Note: the PDK is modified. The flow below ran on ASAP7 with modified .lib files, in which the cells' delays, pin capacitances and power were randomly rescaled. The results are therefore not those of the original ASAP7. The other PDK files (.lef, .gds, wire RC) are unchanged.

`src/rtl/hazard_tracker.sv`:
```
// hazard_tracker: consumer side of the decode-stage Tuse/Tnew handshake for a
// 5-stage MIPS pipeline. It keeps a shadow pipeline of destination register
// and Tnew for E/M/W. From that it decides, every cycle, whether D must stall
// and which forwarding source the D-stage and E-stage operand muxes select.
//
// Ports:
//   clk, reset        rising-edge clock, asynchronous active-low reset
//   rs_D, rt_D        source registers of the instruction in D
//   Tuse_rs, Tuse_rt  cycles until D consumes the operand (7 = unused)
//   A3_D, Tnew_D      destination register (0 = none) and latency at E entry
//   stall             hold PC and IF/ID, bubble into E
//   FwdRs_D/FwdRt_D   D mux select: 0 RF, 1 E, 2 M, 3 W
//   FwdRs_E/FwdRt_E   E mux select: 0 pipeline reg, 2 M, 3 W

// One source operand: stall decision plus D- and E-stage forward selects.
module hazard_src #(
  parameter int RA_W = 5,
  parameter int T_W  = 3
) (
  input  logic [RA_W-1:0] src_d,
  input  logic [T_W-1:0]  tuse,
  input  logic [RA_W-1:0] src_e,
  input  logic [RA_W-1:0] a3_e,
  input  logic [T_W-1:0]  tnew_e,
  input  logic [RA_W-1:0] a3_m,
  input  logic [T_W-1:0]  tnew_m,
  input  logic [RA_W-1:0] a3_w,
  output logic            stall,
  output logic [1:0]      fwd_d,
  output logic [1:0]      fwd_e
);
  logic d_nz, e_nz;
  logic d_hit_e, d_hit_m, d_hit_w;
  logic e_hit_m, e_hit_w;

  // $0 never matches; bubbles carry A3=0 so they are filtered by the same guard.
  assign d_nz    = (src_d != '0);
  assign e_nz    = (src_e != '0);
  assign d_hit_e = d_nz && (src_d == a3_e);
  assign d_hit_m = d_nz && (src_d == a3_m);
  assign d_hit_w = d_nz && (src_d == a3_w);
  assign e_hit_m = e_nz && (src_e == a3_m);
  assign e_hit_w = e_nz && (src_e == a3_w);

  // Tuse=7 can never be below Tnew (max 2), so unused operands never stall.
  assign stall = (d_hit_e && (tuse < tnew_e)) || (d_hit_m && (tuse < tnew_m));

  // Youngest matching stage wins; a not-yet-ready youngest match selects 0 so
  // an older, stale copy is never forwarded.
  always_comb begin
    fwd_d = 2'd0;
    if (d_hit_e)      fwd_d = (tnew_e == '0) ? 2'd1 : 2'd0;
    else if (d_hit_m) fwd_d = (tnew_m == '0) ? 2'd2 : 2'd0;
    else if (d_hit_w) fwd_d = 2'd3;
  end

  always_comb begin
    fwd_e = 2'd0;
    if (e_hit_m)      fwd_e = (tnew_m == '0) ? 2'd2 : 2'd0;
    else if (e_hit_w) fwd_e = 2'd3;
  end
endmodule

module hazard_tracker #(
  parameter int RA_W = 5,
  parameter int T_W  = 3
) (
  input  logic            clk,
  input  logic            reset,
  input  logic [RA_W-1:0] rs_D,
  input  logic [RA_W-1:0] rt_D,
  input  logic [T_W-1:0]  Tuse_rs,
  input  logic [T_W-1:0]  Tuse_rt,
  input  logic [RA_W-1:0] A3_D,
  input  logic [T_W-1:0]  Tnew_D,
  output logic            stall,
  output logic [1:0]      FwdRs_D,
  output logic [1:0]      FwdRt_D,
  output logic [1:0]      FwdRs_E,
  output logic [1:0]      FwdRt_E
);
  localparam int NSRC = 2;  // index 0 = rs, 1 = rt

  logic [RA_W-1:0] A3_E, rs_E, rt_E, A3_M, A3_W;
  logic [T_W-1:0]  Tnew_E, Tnew_M;

  logic [NSRC-1:0][RA_W-1:0] src_d, src_e;
  logic [NSRC-1:0][T_W-1:0]  tuse;
  logic [NSRC-1:0]           stall_src;
  logic [NSRC-1:0][1:0]      fwd_d, fwd_e;

  assign src_d = {rt_D, rs_D};
  assign src_e = {rt_E, rs_E};
  assign tuse  = {Tuse_rt, Tuse_rs};

  for (genvar g = 0; g < NSRC; g++) begin : g_src
    hazard_src #(.RA_W(RA_W), .T_W(T_W)) u_src (
      .src_d  (src_d[g]),
      .tuse   (tuse[g]),
      .src_e  (src_e[g]),
      .a3_e   (A3_E),
      .tnew_e (Tnew_E),
      .a3_m   (A3_M),
      .tnew_m (Tnew_M),
      .a3_w   (A3_W),
      .stall  (stall_src[g]),
      .fwd_d  (fwd_d[g]),
      .fwd_e  (fwd_e[g])
    );
  end

  assign stall   = |stall_src;
  assign FwdRs_D = fwd_d[0];
  assign FwdRt_D = fwd_d[1];
  assign FwdRs_E = fwd_e[0];
  assign FwdRt_E = fwd_e[1];

  always_ff @(posedge clk or negedge reset) begin
    if (!reset) begin
      A3_E   <= '0;
      Tnew_E <= '0;
      rs_E   <= '0;
      rt_E   <= '0;
      A3_M   <= '0;
      Tnew_M <= '0;
      A3_W   <= '0;
    end else begin
      A3_W   <= A3_M;
      A3_M   <= A3_E;
      // Saturating decrement: a ready result stays ready.
      Tnew_M <= (Tnew_E == '0) ? '0 : Tnew_E - T_W'(1);
      if (stall) begin
        A3_E   <= '0;
        Tnew_E <= '0;
        rs_E   <= '0;
        rt_E   <= '0;
      end else begin
        A3_E   <= A3_D;
        Tnew_E <= Tnew_D;
        rs_E   <= rs_D;
        rt_E   <= rt_D;
      end
    end
  end
endmodule

```
`config.mk`:
```
export PLATFORM = asap7
export DESIGN_NAME = hazard_tracker
export DESIGN_NICKNAME = d
export VERILOG_FILES = /design/src/rtl/hazard_tracker.sv
export SDC_FILE = /design/constraint.sdc
export NUM_CORES = 1
export LEC_CHECK = 0
export BC_NLDM_LIB_FILES = /design/modified/asap7sc7p5t_AO_RVT_FF_nldm_211120.lib /design/modified/asap7sc7p5t_INVBUF_RVT_FF_nldm_220122.lib /design/modified/asap7sc7p5t_OA_RVT_FF_nldm_211120.lib /design/modified/asap7sc7p5t_SIMPLE_RVT_FF_nldm_211120.lib /design/modified/asap7sc7p5t_SEQ_RVT_FF_nldm_220123.lib
export BUFFER_PORTS_ARGS = -buffer_cell BUFx2_ASAP7_75t_R
export CAP_MARGIN = 20
export CORE_ASPECT_RATIO = 0.75
export CORE_MARGIN = 1
export CORE_UTILIZATION = 58
export CORNER = BC
export DETAILED_ROUTE_END_ITERATION = 6
export PLACE_DENSITY_LB_ADDON = 0.2
export SYNTH_ARGS = -nofsm -noshare
export SYNTH_HDL_FRONTEND = slang
export SYNTH_SLANG_ARGS = --single-unit
```
`constraint.sdc`:
```
# times in ps, capacitances in fF
create_clock -name clk -period 220 [get_ports clk]
set_input_delay 0 -clock clk [delete_from_list [all_inputs] [get_ports clk]]
set_output_delay 0 -clock clk [all_outputs]
set_load 10 [all_outputs]
```
`asap7_excerpts/config.mk`:
```
# Excerpt of asap7/config.mk
# The design's config.mk overrides what is set with ?=.
export DONT_USE_CELLS          = *x1p*_ASAP7* *xp*_ASAP7*
export DONT_USE_CELLS          += SDF* ICG*
export IO_PLACER_H             ?= M4
export IO_PLACER_V             ?= M5
export PLACE_DENSITY ?= 0.60
export MIN_ROUTING_LAYER       ?= M2
export MIN_CLK_ROUTING_LAYER   ?= M4
export MAX_ROUTING_LAYER       ?= M7
```
`asap7_excerpts/tech.lef`:
```
# Excerpt of asap7/lef/asap7_tech_1x_201209.lef
LAYER M1
  TYPE ROUTING ;
  DIRECTION VERTICAL ;
  PITCH 0.036 ;
  WIDTH 0.018 ;
END M1
LAYER M2
  TYPE ROUTING ;
  DIRECTION HORIZONTAL ;
  WIDTH 0.018 ;
  PITCH 0.045 0.036 ;
END M2
LAYER M3
  TYPE ROUTING ;
  DIRECTION VERTICAL ;
  PITCH 0.036 ;
  WIDTH 0.018 ;
END M3
LAYER M4
  TYPE ROUTING ;
  DIRECTION HORIZONTAL ;
  PITCH 0.048 ;
  WIDTH 0.024 ;
END M4
LAYER M5
  TYPE ROUTING ;
  DIRECTION VERTICAL ;
  PITCH 0.048 ;
  WIDTH 0.024 ;
END M5
LAYER M6
  TYPE ROUTING ;
  DIRECTION HORIZONTAL ;
  PITCH 0.064 ;
  WIDTH 0.032 ;
END M6
LAYER M7
  TYPE ROUTING ;
  DIRECTION VERTICAL ;
  PITCH 0.064 ;
  WIDTH 0.032 ;
  TYPE ROUTING ;
  DIRECTION VERTICAL ;
END M7
# Excerpt of asap7/lef/asap7sc7p5t_28_R_1x_220121a.lef
SITE asap7sc7p5t
  CLASS CORE ;
  SIZE 0.054 BY 0.270 ;
END asap7sc7p5t
```
`asap7_excerpts/setRC.tcl`:
```
# Excerpt of asap7/setRC.tcl
# Resistance in kohm and capacitance in fF, per um of wire. Final timing uses extracted values instead.
set_layer_rc -layer M2 -resistance 4.62311E-02 -capacitance 1.84542E-01
set_layer_rc -layer M3 -resistance 3.63251E-02 -capacitance 1.53955E-01
set_layer_rc -layer M4 -resistance 2.03083E-02 -capacitance 1.89434E-01
set_layer_rc -layer M5 -resistance 1.93005E-02 -capacitance 1.71593E-01
set_layer_rc -layer M6 -resistance 1.18619E-02 -capacitance 1.76146E-01
set_layer_rc -layer M7 -resistance 1.25311E-02 -capacitance 1.47030E-01
set_wire_rc -signal -resistance 3.23151E-02 -capacitance 1.73323E-01
set_wire_rc -clock -resistance 5.13971E-02 -capacitance 1.44549E-01
```
`asap7_excerpts/modified/cells.lib`:
```
/* modified .lib: these are not the original PDK's values */
/* Excerpt of the modified library that the flow read. It holds, for a selection of cell families,
   the type with the most instances after synthesis of run 1. It also covers part of the worst setup
   path after synthesis of run 1. Delay tables are given for some arcs of that path, cut to the rows
   and columns near its slews and loads. Of an arc's conditions, only those that set its delay on
   the path are kept. The other tables are samples, cut to their first index points. Units and
   nominal conditions, the same in each file, are given once. Everything else is left out. */
/* /design/modified/asap7sc7p5t_AO_RVT_FF_nldm_211120.lib (modified) */
library (asap7sc7p5t_AO_RVT_FF_nldm_211120) {
  delay_model : table_lookup;
  capacitive_load_unit (1,ff);
  leakage_power_unit : "1pW";
  time_unit : "1ps";
  voltage_unit : "1V";
  nom_voltage : 0.77;
  lu_table_template (delay_template_7x7_x1) {
    variable_1 : input_net_transition;
    variable_2 : total_output_net_capacitance;
  }
  cell (AO21x1_ASAP7_75t_R) {
    area : 0.08748;
    leakage_power () {
      value : 64.7919;
    }
    pin (Y) {
      direction : output;
      function : "(A1 * A2) + (B)";
      max_capacitance : 46.08;
      timing () {
        related_pin : "B";
        timing_sense : positive_unate;
        timing_type : combinational;
        when : "(!A1 * A2)";
        cell_fall (delay_template_7x7_x1) {
          index_1 ("20, 40");
          index_2 ("5.76, 11.52");
          values ( \
            "37.6694, 53.8773", \
            "41.8338, 58.142" \
          );
        }
      }
    }
    pin (A1) {
      direction : input;
      capacitance : 0.539407;
    }
    pin (A2) {
      direction : input;
      capacitance : 0.551731;
    }
    pin (B) {
      direction : input;
      capacitance : 0.551983;
    }
  }
}
/* /design/modified/asap7sc7p5t_INVBUF_RVT_FF_nldm_220122.lib (modified) */
library (asap7sc7p5t_INVBUF_RVT_FF_nldm_211120) {
  lu_table_template (delay_template_7x7_x1) {
    variable_1 : input_net_transition;
    variable_2 : total_output_net_capacitance;
  }
  cell (BUFx2_ASAP7_75t_R) {
    area : 0.0729;
    leakage_power () {
      value : 53.9267;
    }
    pin (Y) {
      direction : output;
      function : "A";
      max_capacitance : 92.16;
      timing () {
        related_pin : "A";
        timing_sense : positive_unate;
        timing_type : combinational;
        cell_fall (delay_template_7x7_x1) {
          index_1 ("5, 10, 20");
          index_2 ("5.76, 11.52");
          values ( \
            "19.6152, 26.6266", \
            "21.2416, 28.2509", \
            "24.41, 31.3767" \
          );
        }
      }
    }
    pin (A) {
      direction : input;
      capacitance : 0.588583;
    }
  }
  cell (INVx1_ASAP7_75t_R) {
    area : 0.04374;
    leakage_power () {
      value : 32.29;
    }
    pin (Y) {
      direction : output;
      function : "!A";
      max_capacitance : 46.08;
      timing () {
        related_pin : "A";
        timing_sense : negative_unate;
        timing_type : combinational;
        cell_rise (delay_template_7x7_x1) {
          index_1 ("5, 10");
          index_2 ("0.72, 1.44");
          values ( \
            "5.5599, 7.67398", \
            "7.14212, 9.4742" \
          );
        }
      }
    }
    pin (A) {
      direction : input;
      capacitance : 0.629019;
    }
  }
}
/* /design/modified/asap7sc7p5t_OA_RVT_FF_nldm_211120.lib (modified) */
library (asap7sc7p5t_OA_RVT_FF_nldm_211120) {
  lu_table_template (delay_template_7x7_x1) {
    variable_1 : input_net_transition;
    variable_2 : total_output_net_capacitance;
  }
  cell (OA211x2_ASAP7_75t_R) {
    area : 0.11664;
    pin (Y) {
      direction : output;
      function : "(A1 * B * C) + (A2 * B * C)";
      max_capacitance : 92.16;
      timing () {
        related_pin : "C";
        timing_sense : positive_unate;
        timing_type : combinational;
        when : "(A1 * A2 * B)";
        cell_fall (delay_template_7x7_x1) {
          index_1 ("10, 20");
          index_2 ("1.44, 2.88");
          values ( \
            "32.9712, 36.3265", \
            "36.744, 40.105" \
          );
        }
      }
    }
    pin (A1) {
      direction : input;
      capacitance : 0.438344;
    }
    pin (A2) {
      direction : input;
      capacitance : 0.462039;
    }
    pin (B) {
      direction : input;
      capacitance : 0.353984;
    }
    pin (C) {
      direction : input;
      capacitance : 0.362281;
    }
  }
  cell (OA22x2_ASAP7_75t_R) {
    area : 0.1458;
    leakage_power () {
      value : 136.279;
    }
    pin (Y) {
      direction : output;
      function : "(A1 * B1) + (A1 * B2) + (A2 * B1) + (A2 * B2)";
      max_capacitance : 92.16;
    }
    pin (A1) {
      direction : input;
      capacitance : 0.494759;
    }
    pin (A2) {
      direction : input;
      capacitance : 0.526169;
    }
    pin (B1) {
      direction : input;
      capacitance : 0.456194;
    }
    pin (B2) {
      direction : input;
      capacitance : 0.500747;
    }
  }
}
/* /design/modified/asap7sc7p5t_SIMPLE_RVT_FF_nldm_211120.lib (modified) */
library (asap7sc7p5t_SIMPLE_RVT_FF_nldm_250407) {
  lu_table_template (delay_template_7x7) {
    variable_1 : input_net_transition;
    variable_2 : total_output_net_capacitance;
  }
  power_lut_template (power_template_7x7) {
    variable_1 : input_transition_time;
    variable_2 : total_output_net_capacitance;
  }
  cell (AND5x1_ASAP7_75t_R) {
    area : 0.11664;
    cell_leakage_power : 63.155;
    leakage_power () {
      value : 63.155;
    }
    pin (Y) {
      direction : output;
      function : "(A * B * C * D * E)";
      max_capacitance : 368.64;
      timing () {
        related_pin : "D";
        timing_sense : positive_unate;
        timing_type : combinational;
        cell_rise (delay_template_7x7) {
          index_1 ("20, 40, 80");
          index_2 ("5.76, 11.52");
          values ( \
            "54.9082, 74.3218", \
            "57.4937, 76.9732", \
            "61.232, 80.9159" \
          );
        }
      }
      internal_power () {
        related_pin : "E";
        rise_power (power_template_7x7) {
          index_1 ("5, 10, 20");
          index_2 ("5.76, 11.52");
          values ( \
            "0.48546, 0.487717", \
            "0.47772, 0.478544", \
            "0.468806, 0.471956" \
          );
        }
      }
    }
    pin (A) {
      direction : input;
      capacitance : 0.469598;
    }
    pin (B) {
      direction : input;
      capacitance : 0.432462;
    }
    pin (C) {
      direction : input;
      capacitance : 0.43129;
    }
    pin (D) {
      direction : input;
      capacitance : 0.431022;
    }
    pin (E) {
      direction : input;
      capacitance : 0.465136;
    }
  }
  cell (NAND2x1_ASAP7_75t_R) {
    area : 0.08748;
    cell_leakage_power : 96.3901;
    leakage_power () {
      value : 96.3901;
    }
    pin (Y) {
      direction : output;
      function : "(!A) + (!B)";
      max_capacitance : 46.08;
      timing () {
        related_pin : "A";
        timing_sense : negative_unate;
        timing_type : combinational;
        cell_rise (delay_template_7x7) {
          index_1 ("5, 10, 20");
          index_2 ("0.72, 1.44");
          values ( \
            "5.73866, 7.22033", \
            "6.95155, 8.44207", \
            "9.09778, 10.8713" \
          );
        }
      }
    }
    pin (A) {
      direction : input;
      capacitance : 1.06819;
    }
    pin (B) {
      direction : input;
      capacitance : 1.06974;
    }
  }
  cell (NOR3x1_ASAP7_75t_R) {
    area : 0.16038;
    cell_leakage_power : 50.4262;
    leakage_power () {
      value : 50.4262;
    }
    pin (Y) {
      direction : output;
      function : "(!A * !B * !C)";
      max_capacitance : 46.08;
      timing () {
        related_pin : "A";
        timing_sense : negative_unate;
        timing_type : combinational;
        cell_fall (delay_template_7x7) {
          index_1 ("10, 20, 40, 80");
          index_2 ("0.72, 1.44, 2.88");
          values ( \
            "8.64593, 10.6785, 14.5249", \
            "10.6656, 13.3698, 17.7753", \
            "13.4428, 16.9278, 22.6449", \
            "17.283, 21.78, 29.1527" \
          );
        }
      }
    }
    pin (A) {
      direction : input;
      capacitance : 1.16254;
    }
    pin (B) {
      direction : input;
      capacitance : 1.13116;
    }
    pin (C) {
      direction : input;
      capacitance : 1.09933;
    }
  }
  cell (OR3x1_ASAP7_75t_R) {
    area : 0.08748;
    cell_leakage_power : 50.9647;
    leakage_power () {
      value : 50.9647;
    }
    pin (Y) {
      direction : output;
      function : "(A) + (B) + (C)";
      max_capacitance : 46.08;
      timing () {
        related_pin : "A";
        timing_sense : positive_unate;
        timing_type : combinational;
        cell_rise (delay_template_7x7) {
          index_1 ("5, 10, 20");
          index_2 ("0.72, 1.44");
          values ( \
            "7.88857, 9.53222", \
            "8.99984, 10.6456", \
            "10.5177, 12.1872" \
          );
        }
      }
    }
    pin (A) {
      direction : input;
      capacitance : 0.653695;
    }
    pin (B) {
      direction : input;
      capacitance : 0.613187;
    }
    pin (C) {
      direction : input;
      capacitance : 0.646268;
    }
  }
  cell (TIEHIx1_ASAP7_75t_R) {
    area : 0.04374;
    cell_leakage_power : 0.934034;
    leakage_power () {
      value : 0.934034;
    }
    pin (H) {
      direction : output;
      function : "1";
    }
  }
  cell (XOR2x2_ASAP7_75t_R) {
    area : 0.16038;
    cell_leakage_power : 157.72;
    leakage_power () {
      value : 157.72;
    }
    pin (Y) {
      direction : output;
      function : "(A * !B) + (!A * B)";
      max_capacitance : 92.16;
      timing () {
        related_pin : "A";
        timing_sense : non_unate;
        timing_type : combinational;
        cell_rise (delay_template_7x7) {
          index_1 ("5, 10");
          index_2 ("1.44, 2.88, 5.76");
          values ( \
            "17.6032, 19.5733, 22.927", \
            "18.7214, 20.6946, 24.0476" \
          );
        }
      }
      internal_power () {
        related_pin : "B";
        rise_power (power_template_7x7) {
          index_1 ("5, 10, 20");
          index_2 ("1.44, 2.88, 5.76");
          values ( \
            "1.654, 1.67128, 1.69978", \
            "1.63834, 1.65911, 1.68166", \
            "1.62947, 1.64895, 1.67421" \
          );
        }
      }
    }
    pin (A) {
      direction : input;
      capacitance : 1.01574;
    }
    pin (B) {
      direction : input;
      capacitance : 1.10337;
    }
  }
}
/* /design/modified/asap7sc7p5t_SEQ_RVT_FF_nldm_220123.lib (modified) */
library (asap7sc7p5t_SEQ_RVT_FF_nldm_220123) {
  lu_table_template (delay_template_7x7) {
    variable_1 : input_net_transition;
    variable_2 : total_output_net_capacitance;
  }
  power_lut_template (passive_power_template_7x1) {
    variable_1 : input_transition_time;
  }
  cell (DFFASRHQNx1_ASAP7_75t_R) {
    area : 0.37908;
    leakage_power () {
      value : 183.044;
    }
    pin (QN) {
      direction : output;
      function : "IQN";
      max_capacitance : 46.08;
      timing () {
        related_pin : "CLK";
        timing_sense : non_unate;
        timing_type : rising_edge;
        cell_rise (delay_template_7x7) {
          index_1 ("5, 10");
          index_2 ("1.44, 2.88, 5.76");
          values ( \
            "48.9757, 56.0295, 67.7399", \
            "50.8212, 57.8784, 69.5864" \
          );
        }
      }
    }
    pin (CLK) {
      direction : input;
      capacitance : 0.503152;
      internal_power () {
        when : "(!D * !RESETN * !SETN * !QN)";
        rise_power (passive_power_template_7x1) {
          index_1 ("5, 10, 20");
          values ( \
            "0.28767, 0.283508, 0.279476" \
          );
        }
      }
    }
    pin (D) {
      direction : input;
      capacitance : 0.623429;
    }
    pin (RESETN) {
      direction : input;
      capacitance : 0.802909;
    }
    pin (SETN) {
      direction : input;
      capacitance : 1.16446;
    }
    ff (IQN,IQNN) {
      clear : "!SETN";
      clocked_on : "CLK";
      next_state : "!D";
      preset : "!RESETN";
    }
  }
}
```
The following results are with the modified .lib, not the original.
* Word-level counts from Yosys, hierarchy flattened *
Cells that the tools add are included.

operators by class
  multiply operators = 0
  bitwise gates (word level) = 0
  divide/modulo/power cells = 0
  reductions and logical operators = 23
  add/sub/neg operators = 1
  equal/unequal tests = 10
  shifts and indexed selects = 0
  mux-type cells = 17
  $lt $le $gt $ge = 4

operators by type and width
  kind                   number
  $eq A5 B5 Y1           10
  $mux W2                11
  $reduce_bool A5 Y1     4
  $mux W5                3
  $logic_and A1 B1 Y1    14
  $lt A3 B3 Y1           4
  $logic_not A3 Y1       2
  $mux W3                2
  $sub A3 B1 Y3 const B  1
  $logic_or A1 B1 Y1     2
  $reduce_or A2 Y1       1
  $mux W1                1

word-level totals
  bits in registers = 31
  ROM bits = 0
  RAM bits = 0
  bits in latches = 0
  word-level logic and storage cells = 62
  memories = 0

* Logic depth before layout (Yosys ltp) *
Gate-level depths: netlist of run 1.

  depth in word-level cells = 6
  gate-level depth with buffers = 6
  mapped depth without buffers = 4

* Hierarchy *
A second synthesis of run 1 with hierarchy kept.

unflattened totals
  cells, all modules = 219
  area, all modules = 32.368 um2

by module, submodules not included
  module          instances  cells an instance  area an instance (um2)
  hazard_src      2          65                 8.092
  hazard_tracker  1          89                 16.184

* Least setup slack after synthesis of run 1 *
OpenSTA, ideal clock, no wires.

  path kind = reg-to-output
  from = reg rt_E[1]
  to = out FwdRt_E[1]
  data arrival time = 215.8 ps
  stages on the path, launching flop included = 6
  path buffers = 1
  setup slack = 4.2 ps
  required time = 220.0 ps
  cell sequence = DFFASRHQNx1 AND5x1 NOR3x1 OA211x2 BUFx2 AO21x1

on the way
  longest elaborated chain between the ends = 4
  elaborated cells between the ends (all ways) = 7
  classes of those cells = eq/ne: 2; mux: 2; reduce/logical: 3

RTL lines
  what                                                       RTL line  text
  start: declaration                                         84        logic [RA_W-1:0] A3_E, rs_E, rt_E, A3_M, A3_W;
  start signal: assignment                                   141       rt_E <= rt_D;
  $eq A5 B5 Y1 / $reduce_bool A5 Y1 (equally long branches)  43, 38
  $logic_and A1 B1 Y1                                        43        assign e_hit_w = e_nz && (src_e == a3_w);
  $mux W2                                                    60        else if (e_hit_w) fwd_e = 2'd3;
  $mux W2 (*)                                                59        if (e_hit_m) fwd_e = (tnew_m == '0) ? 2'd2 : 2'd0;
  end: declaration                                           80        output logic [1:0] FwdRt_E

Every way passes the cells marked *; elsewhere a longest branch is shown, timed or not.

* Worst setup path in the final report of run 1 *
  from = reg A3_M[0]
  to = out FwdRs_E[1]

on the way
  longest elaborated chain between the ends = 3

RTL lines
  what                      RTL line  text
  start: declaration        84
  start signal: assignment  124       A3_M <= '0;
  start signal: assignment  129       A3_M <= A3_E;
  $eq A5 B5 Y1              42        assign e_hit_m = e_nz && (src_e == a3_m);
  $logic_and A1 B1 Y1       42
  $mux W2                   59
  end: declaration          79        output logic [1:0] FwdRs_E,

No other way between the ends.

* The excerpt's cells in the synthesized netlist of run 1 *
cells by type
  cell              number  total area (um2)
  XOR2x2            33      5.293
  DFFASRHQNx1       31      11.751
  AND5x1            23      2.683
  INVx1             13      0.569
  OR3x1             7       0.612
  NAND2x1           6       0.525
  NOR3x1            5       0.802
  OA22x2            5       0.729
  BUFx2             5       0.364
  AO21x1            4       0.350
  OA211x2           3       0.350
  TIEHIx1           1       0.044
  other types (23)  61      8.179
  all cells         197     32.251

* Cell delays on the worst setup path before layout of run 1 *
OpenSTA, ideal clock, no wires.

start of the path
  path kind = reg-to-output
  launch clock arrival = 0.0 ps

arcs
  cell         timing arc  edge in and out  input transition (ps)  output load (fF)  arc delay (ps)
  DFFASRHQNx1  CLK -> QN   rise -> rise     0.0                    2.64              53.0
  AND5x1       D -> Y      rise -> rise     31.4                   1.80              43.0
  NOR3x1       A -> Y      rise -> fall     22.9                   0.36              9.6
  OA211x2      C -> Y      fall -> fall     11.1                   0.59              31.4
  BUFx2        A -> Y      fall -> fall     10.5                   10.55             27.2
  AO21x1       B -> Y      fall -> fall     29.1                   10.00             51.5

at the end point
  data arrival time = 215.8 ps
  required time = 220.0 ps
  setup slack = 4.2 ps

The following results are with the modified .lib, not the original.
==> results of run 1 <==
## sequential cells by signal, indices dropped and copies added (netlist names)
register  cells
A3_E          5
A3_M          5
A3_W          5
rs_E          5
rt_E          5
Tnew_E        3
Tnew_M        3
## power groups by stage
stage                     registers [mW]  clock network (mW)  logic (mW)
after global placement             0.188                   0       0.241
after floorplan                    0.189                   0       0.191
after global routing               0.183               0.174       0.343
after CTS                          0.181               0.167       0.313
final                              0.182               0.171       0.337
after detailed placement           0.188                   0       0.244
## final timing paths
check,from,endpoint
max reg2reg,A3_M[0],Tnew_E[2]
min reg2reg,A3_E[1],A3_M[1]
min,reset,A3_E[1]
max in group asynchronous,reset,rt_E[1]
min in group clk,rs_D[0],rs_E[0]
max,A3_M[0],FwdRs_E[1]
## synth_stat cells, types with 2 or more instances
cell,count
AND5x1,23
AND3x1,9
DFFASRHQNx1,31
INVx1,13
AO21x1,4
OR5x1,3
NOR3x1,5
XNOR2x2,17
NAND2x1,6
OA211x2,3
XOR2x2,33
OA22x2,5
OAI22x1,3
BUFx2,5
AOI21x1,2
BUFx6f,3
NAND3x1,2
NOR2x1,3
OR3x1,7
AND2x2,4
NAND3x2,2
## repair_timing
action | in CTS | in global routing
endpoints found under the hold margin | 49 | 0
endpoints found under the setup margin | 8 | 16
pin swaps | 21 | 18
gates resized for setup | 30 | 4
hold buffers | 47 | 0
setup buffers | 19 | 14
## worst max-delay path, stage by stage, from the launching register on
cell and delay (ps):
DFFASRHQNx1 61, BUFx3 21, BUFx6f 14, XOR2x2 14, OR3x1 16, OA211x2 26
AO21x1 23, BUFx6f 18
## routing by layer
metal	wire (microns)	up-vias	part of all wire (%)	GRT usage, %
M7	0	-	0	0
M6	0	0	0	0
M5	40	0	4.1	4.09
M4	150	43	16	5.11
M3	486	327	50	26.5
M2	288	1613	30	25.4
M1	-	992	-	-
## final cells by class
class | instances | area, sq um
Multi-Input combinational cell | 143 | 20.0
Tie cell | 31 | 1.36
Sequential cell | 31 | 11.8
Clock inverter | 2 | 0.175
Timing Repair Buffer | 127 | 10.9
Tap cell | 46 | 1.34
Clock buffer | 6 | 0.598
Inverter | 13 | 0.569
Fill cell | 164 | 6.30
## placed cells by master, fill, tap and decap left out, types with 2 or more instances in the layout
master and count:
NAND3x2 2, INVx1 13, AND2x2 4, BUFx2 78
NAND3x1 2, NAND2x1 6, DFFASRHQNx1 31, OR5x1 3
XNOR2x2 17, BUFx6f 15, AND5x2 4, XOR2x2 33
AOI21x1 2, AND5x1 20, TIEHIx1 31, OA22x2 5
AO21x1 4, BUFx3 39, OA211x2 3, AND3x1 7
AND3x4 3, NOR2x1 3, OR3x1 7, NOR3x1 4
OAI22x1 3
## stage by stage
| stage | setup TNS (ps) | worst slack (ps) | hold slack (ps) |
|---|---|---|---|
| floorplan | 0 | 4.22 | -20.5 |
| global placement | 0 | 18.8 | 14.2 |
| detailed placement | 0 | 17.6 | 15.0 |
| CTS | -31.9 | -10.2 | 3.23 |
| global route | -147 | -19.9 | 2.68 |
| finish | -105 | -15.1 | 2.92 |
## cells by family (layout without fill, tap and decap cells)
logic type      Yosys count  after routing  share of synthesized area (%)
other cells               1             31                          0.136
compound gates           21             21                           8.14
buf+inv                  22            148                           4.61
simple gates             72             72                           25.8
xor+xnor                 50             50                           24.9
flops                    31             31                           36.4
==> metrics, run 1 <==
status=finished with violations; failing checks=setup timing; Max Fclk=4250 MHz; total gr overflow=0; sw power=0.226 mW; Skew-Pair Late Insertion Delay=40 ps; Top-Level Pins=35; Die Y=8.46 microns; post-route cell area=46.7 sq um; antenna-violating nets left=0; vias in the first global route=2,594; first-pass GRT wire length=1330 microns; largest net degree at the start of global routing=32; Comb power frac=48.8%; Die Width=10.6 microns; Port-buffer cells=34; slew margin rel.=67.0%; endpoints failing setup=19; cell internal pwr=0.465 mW; Final nets=378; Hold Path Class=in -> async; sw frac=32.7%; Worst Path Arrival=235 ps; Unique masters post-synth=35; post-synth top area share=36.4%; slack of the critical path=-15.1 ps; CP Max Fanout=3; gate count of the mapped netlist=197; CTS Buffer Depth=2; PD cells=14,800 mW/mm^2; CTS H-Tree Depth=2; Worst Tran Pin Value=106 ps; GP Congestion=0.584; sequential fraction of design power=26.4%; DR vias=2,975; synthesized area per cell=0.164 sq um; unrepaired setup endpoints after global routing=true; root buffer cell=BUFx2; ratio of cells with drive above 1 in the final layout=60.3%; total power=0.691 mW; R2R setup slack=-5 ps; Hold Vio Cnt, Final=0; core area=53.0 sq um; Max-Cap Viols=0; skew final=4.16 ps; Initial Util=60.9%; Worst setup EP type=primary output; minimum clock period=235 ps; Placed Cells incl. Taps=311; Yosys warnings=1; drt total wl=965 microns; Worst-path clk slew=27 ps; Synth Cell Area=32.3 sq um; Non-Filler Instances=399; Total GRT Usage=12.5%; CTS sink count=31; wire length per cell=2.42 microns; post-synthesis async set-or-reset flop share=100%; crit share post-route=107%; drt pass-1 iters=4; Req. time, crit path=220 ps; Final Util=88.1%; DRT iter0 DRCs=66; synthesis-stage register bit count=31; vias per inst=7.46; register area share after synthesis=36.4%; final slew viol count=0; Static Leak=26.1 nW; Clock power frac=24.8%; CTS tree=done; R2R depth=7; row count=23; area leader, netlist=DFFASRHQNx1; CTS Buf Count=5; area grow syn2layout=44.8%; Synth area leaders=DFFASRHQNx1, XOR2x2, XNOR2x2; placed cell areas=37.6 sq um; DP Wirelength=509 microns; top_reg_cell synth=DFFASRHQNx1; die area=89.7 sq um; DRC errors left=0; startpoint types=flop; ANT cells=0; maximum VDD drop=8050 uV; WS Path Type=reg -> out
(Power assumes the default switching activity.)
==> run 2: changes to the inputs <==
--- a/config.mk
+++ b/config.mk
@@ -8,9 +8,11 @@
 export BC_NLDM_LIB_FILES = /design/modified/asap7sc7p5t_AO_RVT_FF_nldm_211120.lib /design/modified/asap7sc7p5t_INVBUF_RVT_FF_nldm_220122.lib /design/modified/asap7sc7p5t_OA_RVT_FF_nldm_211120.lib /design/modified/asap7sc7p5t_SIMPLE_RVT_FF_nldm_211120.lib /design/modified/asap7sc7p5t_SEQ_RVT_FF_nldm_220123.lib
 export BUFFER_PORTS_ARGS = -buffer_cell BUFx2_ASAP7_75t_R
 export CAP_MARGIN = 20
+export CELL_PAD_IN_SITES_DETAIL_PLACEMENT = 0
+export CELL_PAD_IN_SITES_GLOBAL_PLACEMENT = 1
 export CORE_ASPECT_RATIO = 0.75
 export CORE_MARGIN = 1
-export CORE_UTILIZATION = 58
+export CORE_UTILIZATION = 48
 export CORNER = BC
 export DETAILED_ROUTE_END_ITERATION = 6
 export PLACE_DENSITY_LB_ADDON = 0.2
The following results are with the modified .lib, not the original.
==> run 2 against run 1 <==
The run ends with hold timing, setup timing unresolved. Count of clock-buffer cells in the layout grew 1. Via count down 14%. Final cell count is 0.75% lower. Utilization shrank 16 points. Global-route usage is 3.5 points lower. Hold slack lost 3.7 ps. Sequential cell count unchanged. Non-clock buffer count shrank 7. Sequential power hardly changed.
==> metrics, run 2 (synthesized netlist as in run 1, its figures left out) <==
Port-buffer cells=34 (unchanged); vias in the first global route=2,451 (-5.5%); Crit-path slowest cell=DFFASRHQNx1; Placed Cells incl. Taps=316 (+1.6%); Die Y=9.10 microns (+7.6%); CP max stage delay=60 ps (about the same); Skew-Pair Late Insertion Delay=38 ps (-2 ps); dominant delay contributor by cell family on the critical path=flip-flops; Initial Util=50.9% (-10 points); DR vias=2,566 (-14%); drt total wl=743 microns (-23%); Post-Place Setup Slack=15.8 ps (-1.76 ps); area grow syn2layout=42.8%; die area=104 sq um (+16%); Non-Filler Instances=396 (-0.75%); post-route cell area=46.0 sq um (-1.4%); unrepaired setup endpoints after global routing=true; slack of the critical path=-10.2 ps (+4.90 ps); CTS tree=done; Worst path most repeated cell=BUFx6f; Worst setup EP type=primary output; Hold Path Class=in -> async; Max-Cap Viols=0 (unchanged); minimum clock period=230 ps (-4.90 ps); Hold Vio Cnt, Final=1 (+1); M4 Wirelength=74 microns (-51%); root buffer cell=BUFx2; fill count=303 (+85%); skew final=3.51 ps (-0.653 ps); DRT iter0 DRCs=66 (unchanged); Final nets=371 (-1.9%); crit share post-route=105% (-2.2 points); maximum VDD drop=4070 uV (-49%); failing checks=hold timing, setup timing; most common cell after layout, fill and taps aside=BUFx2; first-pass GRT wire length=1170 microns (-12%); R2R setup slack=5 ps (+9 ps); Worst Tran Pin Value=111 ps (+5.85 ps); startpoint types=flop; Static Leak=25.2 nW (-3.5%); Max Fclk=4340 MHz (+2.1%); vias per inst=6.48 (-13%); PD cells=14,900 mW/mm^2 (+0.73%); WS Path Type=reg -> out; routed wl M3=361 microns (-26%); WP depth=7 (unchanged); FF/Latch Area=11.8 sq um (unchanged); final slew viol count=0 (unchanged); Worst Path Arrival=230 ps (-5 ps); CTS Buffer Depth=2 (unchanged); M2 wire length=282 microns (-2.1%); status=finished with violations; most frequent cells in the layout=BUFx2, BUFx3, XOR2x2; Fin Hold WS=-0.820 ps (-3.74 ps); R2R depth=6 (-1); Final Util=72.6% (-16 points); antenna-violating nets left=0 (unchanged); GP Congestion=0.566 (-3.1%); total gr overflow=0 (unchanged); ratio of cells with drive above 1 in the final layout=59.2% (-1.1 points); core area=63.4 sq um (+20%); RR Startpoint=A3_E[1]; Worst-path clk slew=23 ps (-4 ps); wire length per cell=1.88 microns (-22%); Total GRT Usage=9.07% (-3.5 points); slew margin rel.=65.2% (-1.8 points); CTS H-Tree Depth=2 (unchanged); crit-path cells=BUFx3, BUFx6f, XOR2x2, OR3x1, OA211x2, AO21x1, BUFx6f; CTS Buf Count=5 (unchanged); Top-Level Pins=35 (unchanged); CTS sink count=31 (unchanged); largest net degree at the start of global routing=32 (unchanged); DRC errors left=0 (unchanged); CP Max Fanout=3 (unchanged); worst path bufs/invs=3 (unchanged); drt pass-1 iters=3 (-1); Req. time, crit path=220 ps (about the same); ANT cells=0 (unchanged); DP Wirelength=512 microns (+0.69%); row count=25 (+8.7%); Die Width=11.5 microns (+8.0%); r2r endpoint=rs_E[1]; endpoints failing setup=7 (-12); multi-input logic area=20.0 sq um (+0.15%); placed cell areas=37.8 sq um (+0.54%); setup TNS=-43.3 ps (+61.3 ps)
run 2: cell count changes in the layout (fill, tap and decap cells not counted), sizes merged:
cell / before / now
BUF: 133 / 127
INV: 15 / 14
run 2: timing repair:
| item | 4_1_cts | 5_1_grt |
|---|---|---|
| hold buffers | 47 | 0 |
| pin swaps | 20 | 13 |
| cloned | 0 | 0 |
| setup buffers | 16 | 9 |
| gates resized for setup | 30 | 2 |
| setup endpoints to repair | 8 | 11 |
| hold endpoints to repair | 49 | 0 |
run 2: stage by stage:
step           hold WS, ps  power (mW)
6_report            -0.820       0.686
5_1_grt               1.73       0.704
4_1_cts               3.14       0.671
3_5_place_dp          14.1       0.433
3_3_place_gp          14.0       0.431
2_1_floorplan        -20.5       0.381
run 2: cell type report:
type / count / area share [%]
inverters: 13 / 1.23
tie cells: 31 / 2.94
repair buffers: 120 / 21.8
well taps: 50 / 3.17
clock inverters: 1 / 0.158
flip-flops and latches: 31 / 25.5
multi-input cells: 143 / 43.4
clock buffers: 7 / 1.68
run 2: report_power, final:
group / internal, mW / switching [mW]
logic: 0.210 / 0.112
registers: 0.163 / 0.0173
clock network: 0.109 / 0.0747
total: 0.482 / 0.204
run 2: routing by layer:
layer  GRT usage, %  part of all wire [%]
M2             20.2                    38
M3             18.5                    49
M4             2.60                    10
M5             2.83                   3.2
M6                0                     0
M7                0                     0
run 2: worst max-delay path by stage:
stage                  to  startpoint
3_3_place_gp   FwdRt_D[1]     A3_M[4]
6_report       FwdRs_E[1]     A3_M[0]
2_1_floorplan  FwdRt_E[1]     rt_E[1]
3_5_place_dp   FwdRt_D[1]     A3_M[4]
4_1_cts        FwdRs_D[1]     A3_M[4]
5_1_grt        FwdRs_E[1]     A3_M[0]
run 2: worst min-delay path, delay by kind of cell:
| kind | cells | cell delay [ps] |
|---|---|---|
| buffers and inverters | 4 | 74 |
==> run 3: changes to the inputs <==
--- a/config.mk
+++ b/config.mk
@@ -12,9 +12,10 @@
 export CELL_PAD_IN_SITES_GLOBAL_PLACEMENT = 1
 export CORE_ASPECT_RATIO = 0.75
 export CORE_MARGIN = 1
-export CORE_UTILIZATION = 48
+export CORE_UTILIZATION = 43
 export CORNER = BC
 export DETAILED_ROUTE_END_ITERATION = 6
+export GPL_ROUTABILITY_DRIVEN = 0
 export PLACE_DENSITY_LB_ADDON = 0.2
 export SYNTH_ARGS = -nofsm -noshare
 export SYNTH_HDL_FRONTEND = slang
==> constraint.sdc (replaced) <==
# times in ps, capacitances in fF
create_clock -name clk -period 200 [get_ports clk]
set_input_delay 0 -clock clk [delete_from_list [all_inputs] [get_ports clk]]
set_output_delay 0 -clock clk [all_outputs]
set_load 10 [all_outputs]
The following results are with the modified .lib, not the original.
==> run 3 against run 2 <==
The flow finishes with violations (setup timing). Utilization down 4.8 points. Total power up 8.6%. Final area up 6.7%. Combinational power up 13%. Register-to-register slack worse by 22 ps. Count of clock-buffer cells in the layout unchanged. Critical path type unchanged.
==> metrics, run 3 (synthesized netlist as in run 1, its figures left out) <==
Skew-Pair Late Insertion Delay=39 ps (about the same); status=finished with violations; first-pass GRT wire length=1160 microns (-0.68%); die area=114 sq um (+9.3%); DRC errors left=0 (unchanged); CTS Buf Count=5 (unchanged); Clock power frac=24.4% (-2.4 points); ratio of cells with drive above 1 in the final layout=64.1% (+4.9 points); sw frac=31.4% (+1.7 points); WS Path Type=reg -> out; most frequent cells in the layout=BUFx2, XOR2x2, BUFx3; Initial Util=44.5% (-6.3 points); sw power=0.234 mW (+15%); Worst Path Arrival=233 ps (+3 ps); hold_sp=rs_D[0]; core area=72.4 sq um (+14%); skew final=4.64 ps (+1.13 ps); multi-input logic area=23.7 sq um (+18%); startpoint types=flop; Post-Place Setup Slack=6.65 ps (-9.18 ps); CP max stage delay=68 ps (+9 ps); minimum clock period=233 ps; R2R setup slack=-18 ps (-22 ps); post-route cell area=49.1 sq um (+6.7%); Worst Tran Pin Value=113 ps (+1.95 ps); Static Leak=27.0 nW (+7.2%); largest net degree at the start of global routing=32 (unchanged); M2 wire length=311 microns (+10%); Hold Vio Cnt, Final=0 (-1); final slew viol count=0 (unchanged); CTS tree=done; Comb power frac=48.7% (+1.7 points); setup TNS=-482 ps (-439 ps); slack of the critical path=-33.2 ps (-23.0 ps); Die Y=9.50 microns (+4.4%); Die Width=12 microns (+4.7%); Port-buffer cells=34 (unchanged); CP Max Fanout=4 (+1); crit share post-route=117%; root buffer cell=BUFx2; total gr overflow=0 (unchanged); CTS H-Tree Depth=2 (unchanged); dominant delay contributor by cell family on the critical path=flip-flops; Crit-path slowest cell=DFFASRHQNx1; vias per inst=6.47 (-0.21%); Total GRT Usage=8.12% (-0.95 points); M4 Wirelength=57 microns (-23%); antenna-violating nets left=0 (unchanged); slew margin rel.=64.6% (-0.61 points); FF/Latch Area=11.8 sq um (unchanged); RR Startpoint=A3_M[2]; Worst-path clk slew=24 ps (about the same); Top-Level Pins=35 (unchanged); Max Fclk=4290 MHz; fill count=367 (+21%); vias in the first global route=2,446 (-0.20%); drt pass-1 iters=3 (unchanged); Req. time, crit path=200 ps (-20 ps); row count=27 (+8.0%); total power=0.746 mW (+8.6%); DP Wirelength=540 microns (+5.5%); failing checks=setup timing; endpoints failing setup=27 (+20); Final nets=368 (-0.81%); PD cells=15,200 mW/mm^2 (+1.8%); worst path bufs/invs=1 (-2); crit-path cells=XOR2x2, AND5x2, AND3x1, OA21x2, BUFx6f; cell internal pwr=0.511 mW (+6.1%); drt total wl=795 microns (+7.0%); Hold Path Class=in -> reg; most common cell after layout, fill and taps aside=BUFx2; routed wl M3=396 microns (+9.7%); DRT iter0 DRCs=22 (-67%); area grow syn2layout=52.3%; Max-Cap Viols=0 (unchanged); DR vias=2,567 (+0.039%); CTS sink count=31 (unchanged); wire length per cell=2.00 microns (+6.7%); unrepaired setup endpoints after global routing=true; maximum VDD drop=5700 uV (+40%); Worst setup EP type=primary output; placed cell areas=39.1 sq um (+3.3%); CTS Buffer Depth=2 (unchanged); Worst Setup SP=A3_M[2]; sequential fraction of design power=26.8% (+0.6 points); ANT cells=0 (unchanged)
-- run 3: path summary, 6_finish.rpt --
check,end,cells past startpoint
max reg2reg,rs_E[4],6
max,FwdRt_D[1],5
min in group asynchronous,Tnew_E[0],5
max in group asynchronous,A3_W[4],5
min,rs_E[0],3
min reg2reg,A3_M[4],1
-- run 3: what timing repair did --
| action | 4_1_cts | 5_1_grt |
|---|---|---|
| endpoints found under the setup margin | 9 | 27 |
| setup buffers | 6 | 3 |
| cloned | 0 | 3 |
| resized for setup | 28 | 19 |
| hold endpoints to repair | 49 | 2 |
| pin swaps | 24 | 25 |
| hold buffers | 46 | 1 |
-- run 3: per-layer routing --
metal  share of wire [%]  global-route usage (%)
M5                   3.6                    2.44
M3                    50                    16.9
M4                   7.2                    2.50
M6                     0                       0
M2                    39                    17.6
M7                     0                       0
-- run 3: final cells by class --
type | count | share of cell area, %
sequential | 31 | 23.9
tap | 54 | 3.21
tie | 31 | 2.76
multi-input combinational | 146 | 48.2
clock buffer | 7 | 1.37
inverter | 13 | 1.16
timing repair buffer | 114 | 19.2
clock inverter | 1 | 0.178
-- run 3: power by group through the flow --
stage / Combinational [mW] / Sequential (mW) / Clock, mW
floorplan: 0.213 / 0.208 / 0
global placement: 0.286 / 0.204 / 0
detailed placement: 0.287 / 0.205 / 0
CTS: 0.338 / 0.200 / 0.183
global route: 0.374 / 0.201 / 0.191
finish: 0.363 / 0.200 / 0.182
-- run 3: worst register-to-register path, stage delays in order, from the launching register on --
cell and delay, ps:
DFFASRHQNx1 68, XOR2x2 23, AND5x2 28, BUFx3 16, BUFx6f 16, NAND3x2 14, AND5x1 35
-- run 3: metrics by stage --
| step | std cells | hold WS [ps] | util, % |
|---|---|---|---|
| 6_report | 397 | 1.48 | 67.8 |
| 5_1_grt | 397 | -0.474 | 67.8 |
| 4_1_cts | 390 | 1.35 | 62.4 |
| 3_5_place_dp | 330 | 14.3 | 53.9 |
| 3_3_place_gp | 330 | 12.9 | 53.9 |
| 2_1_floorplan | 227 | -20.5 | - |
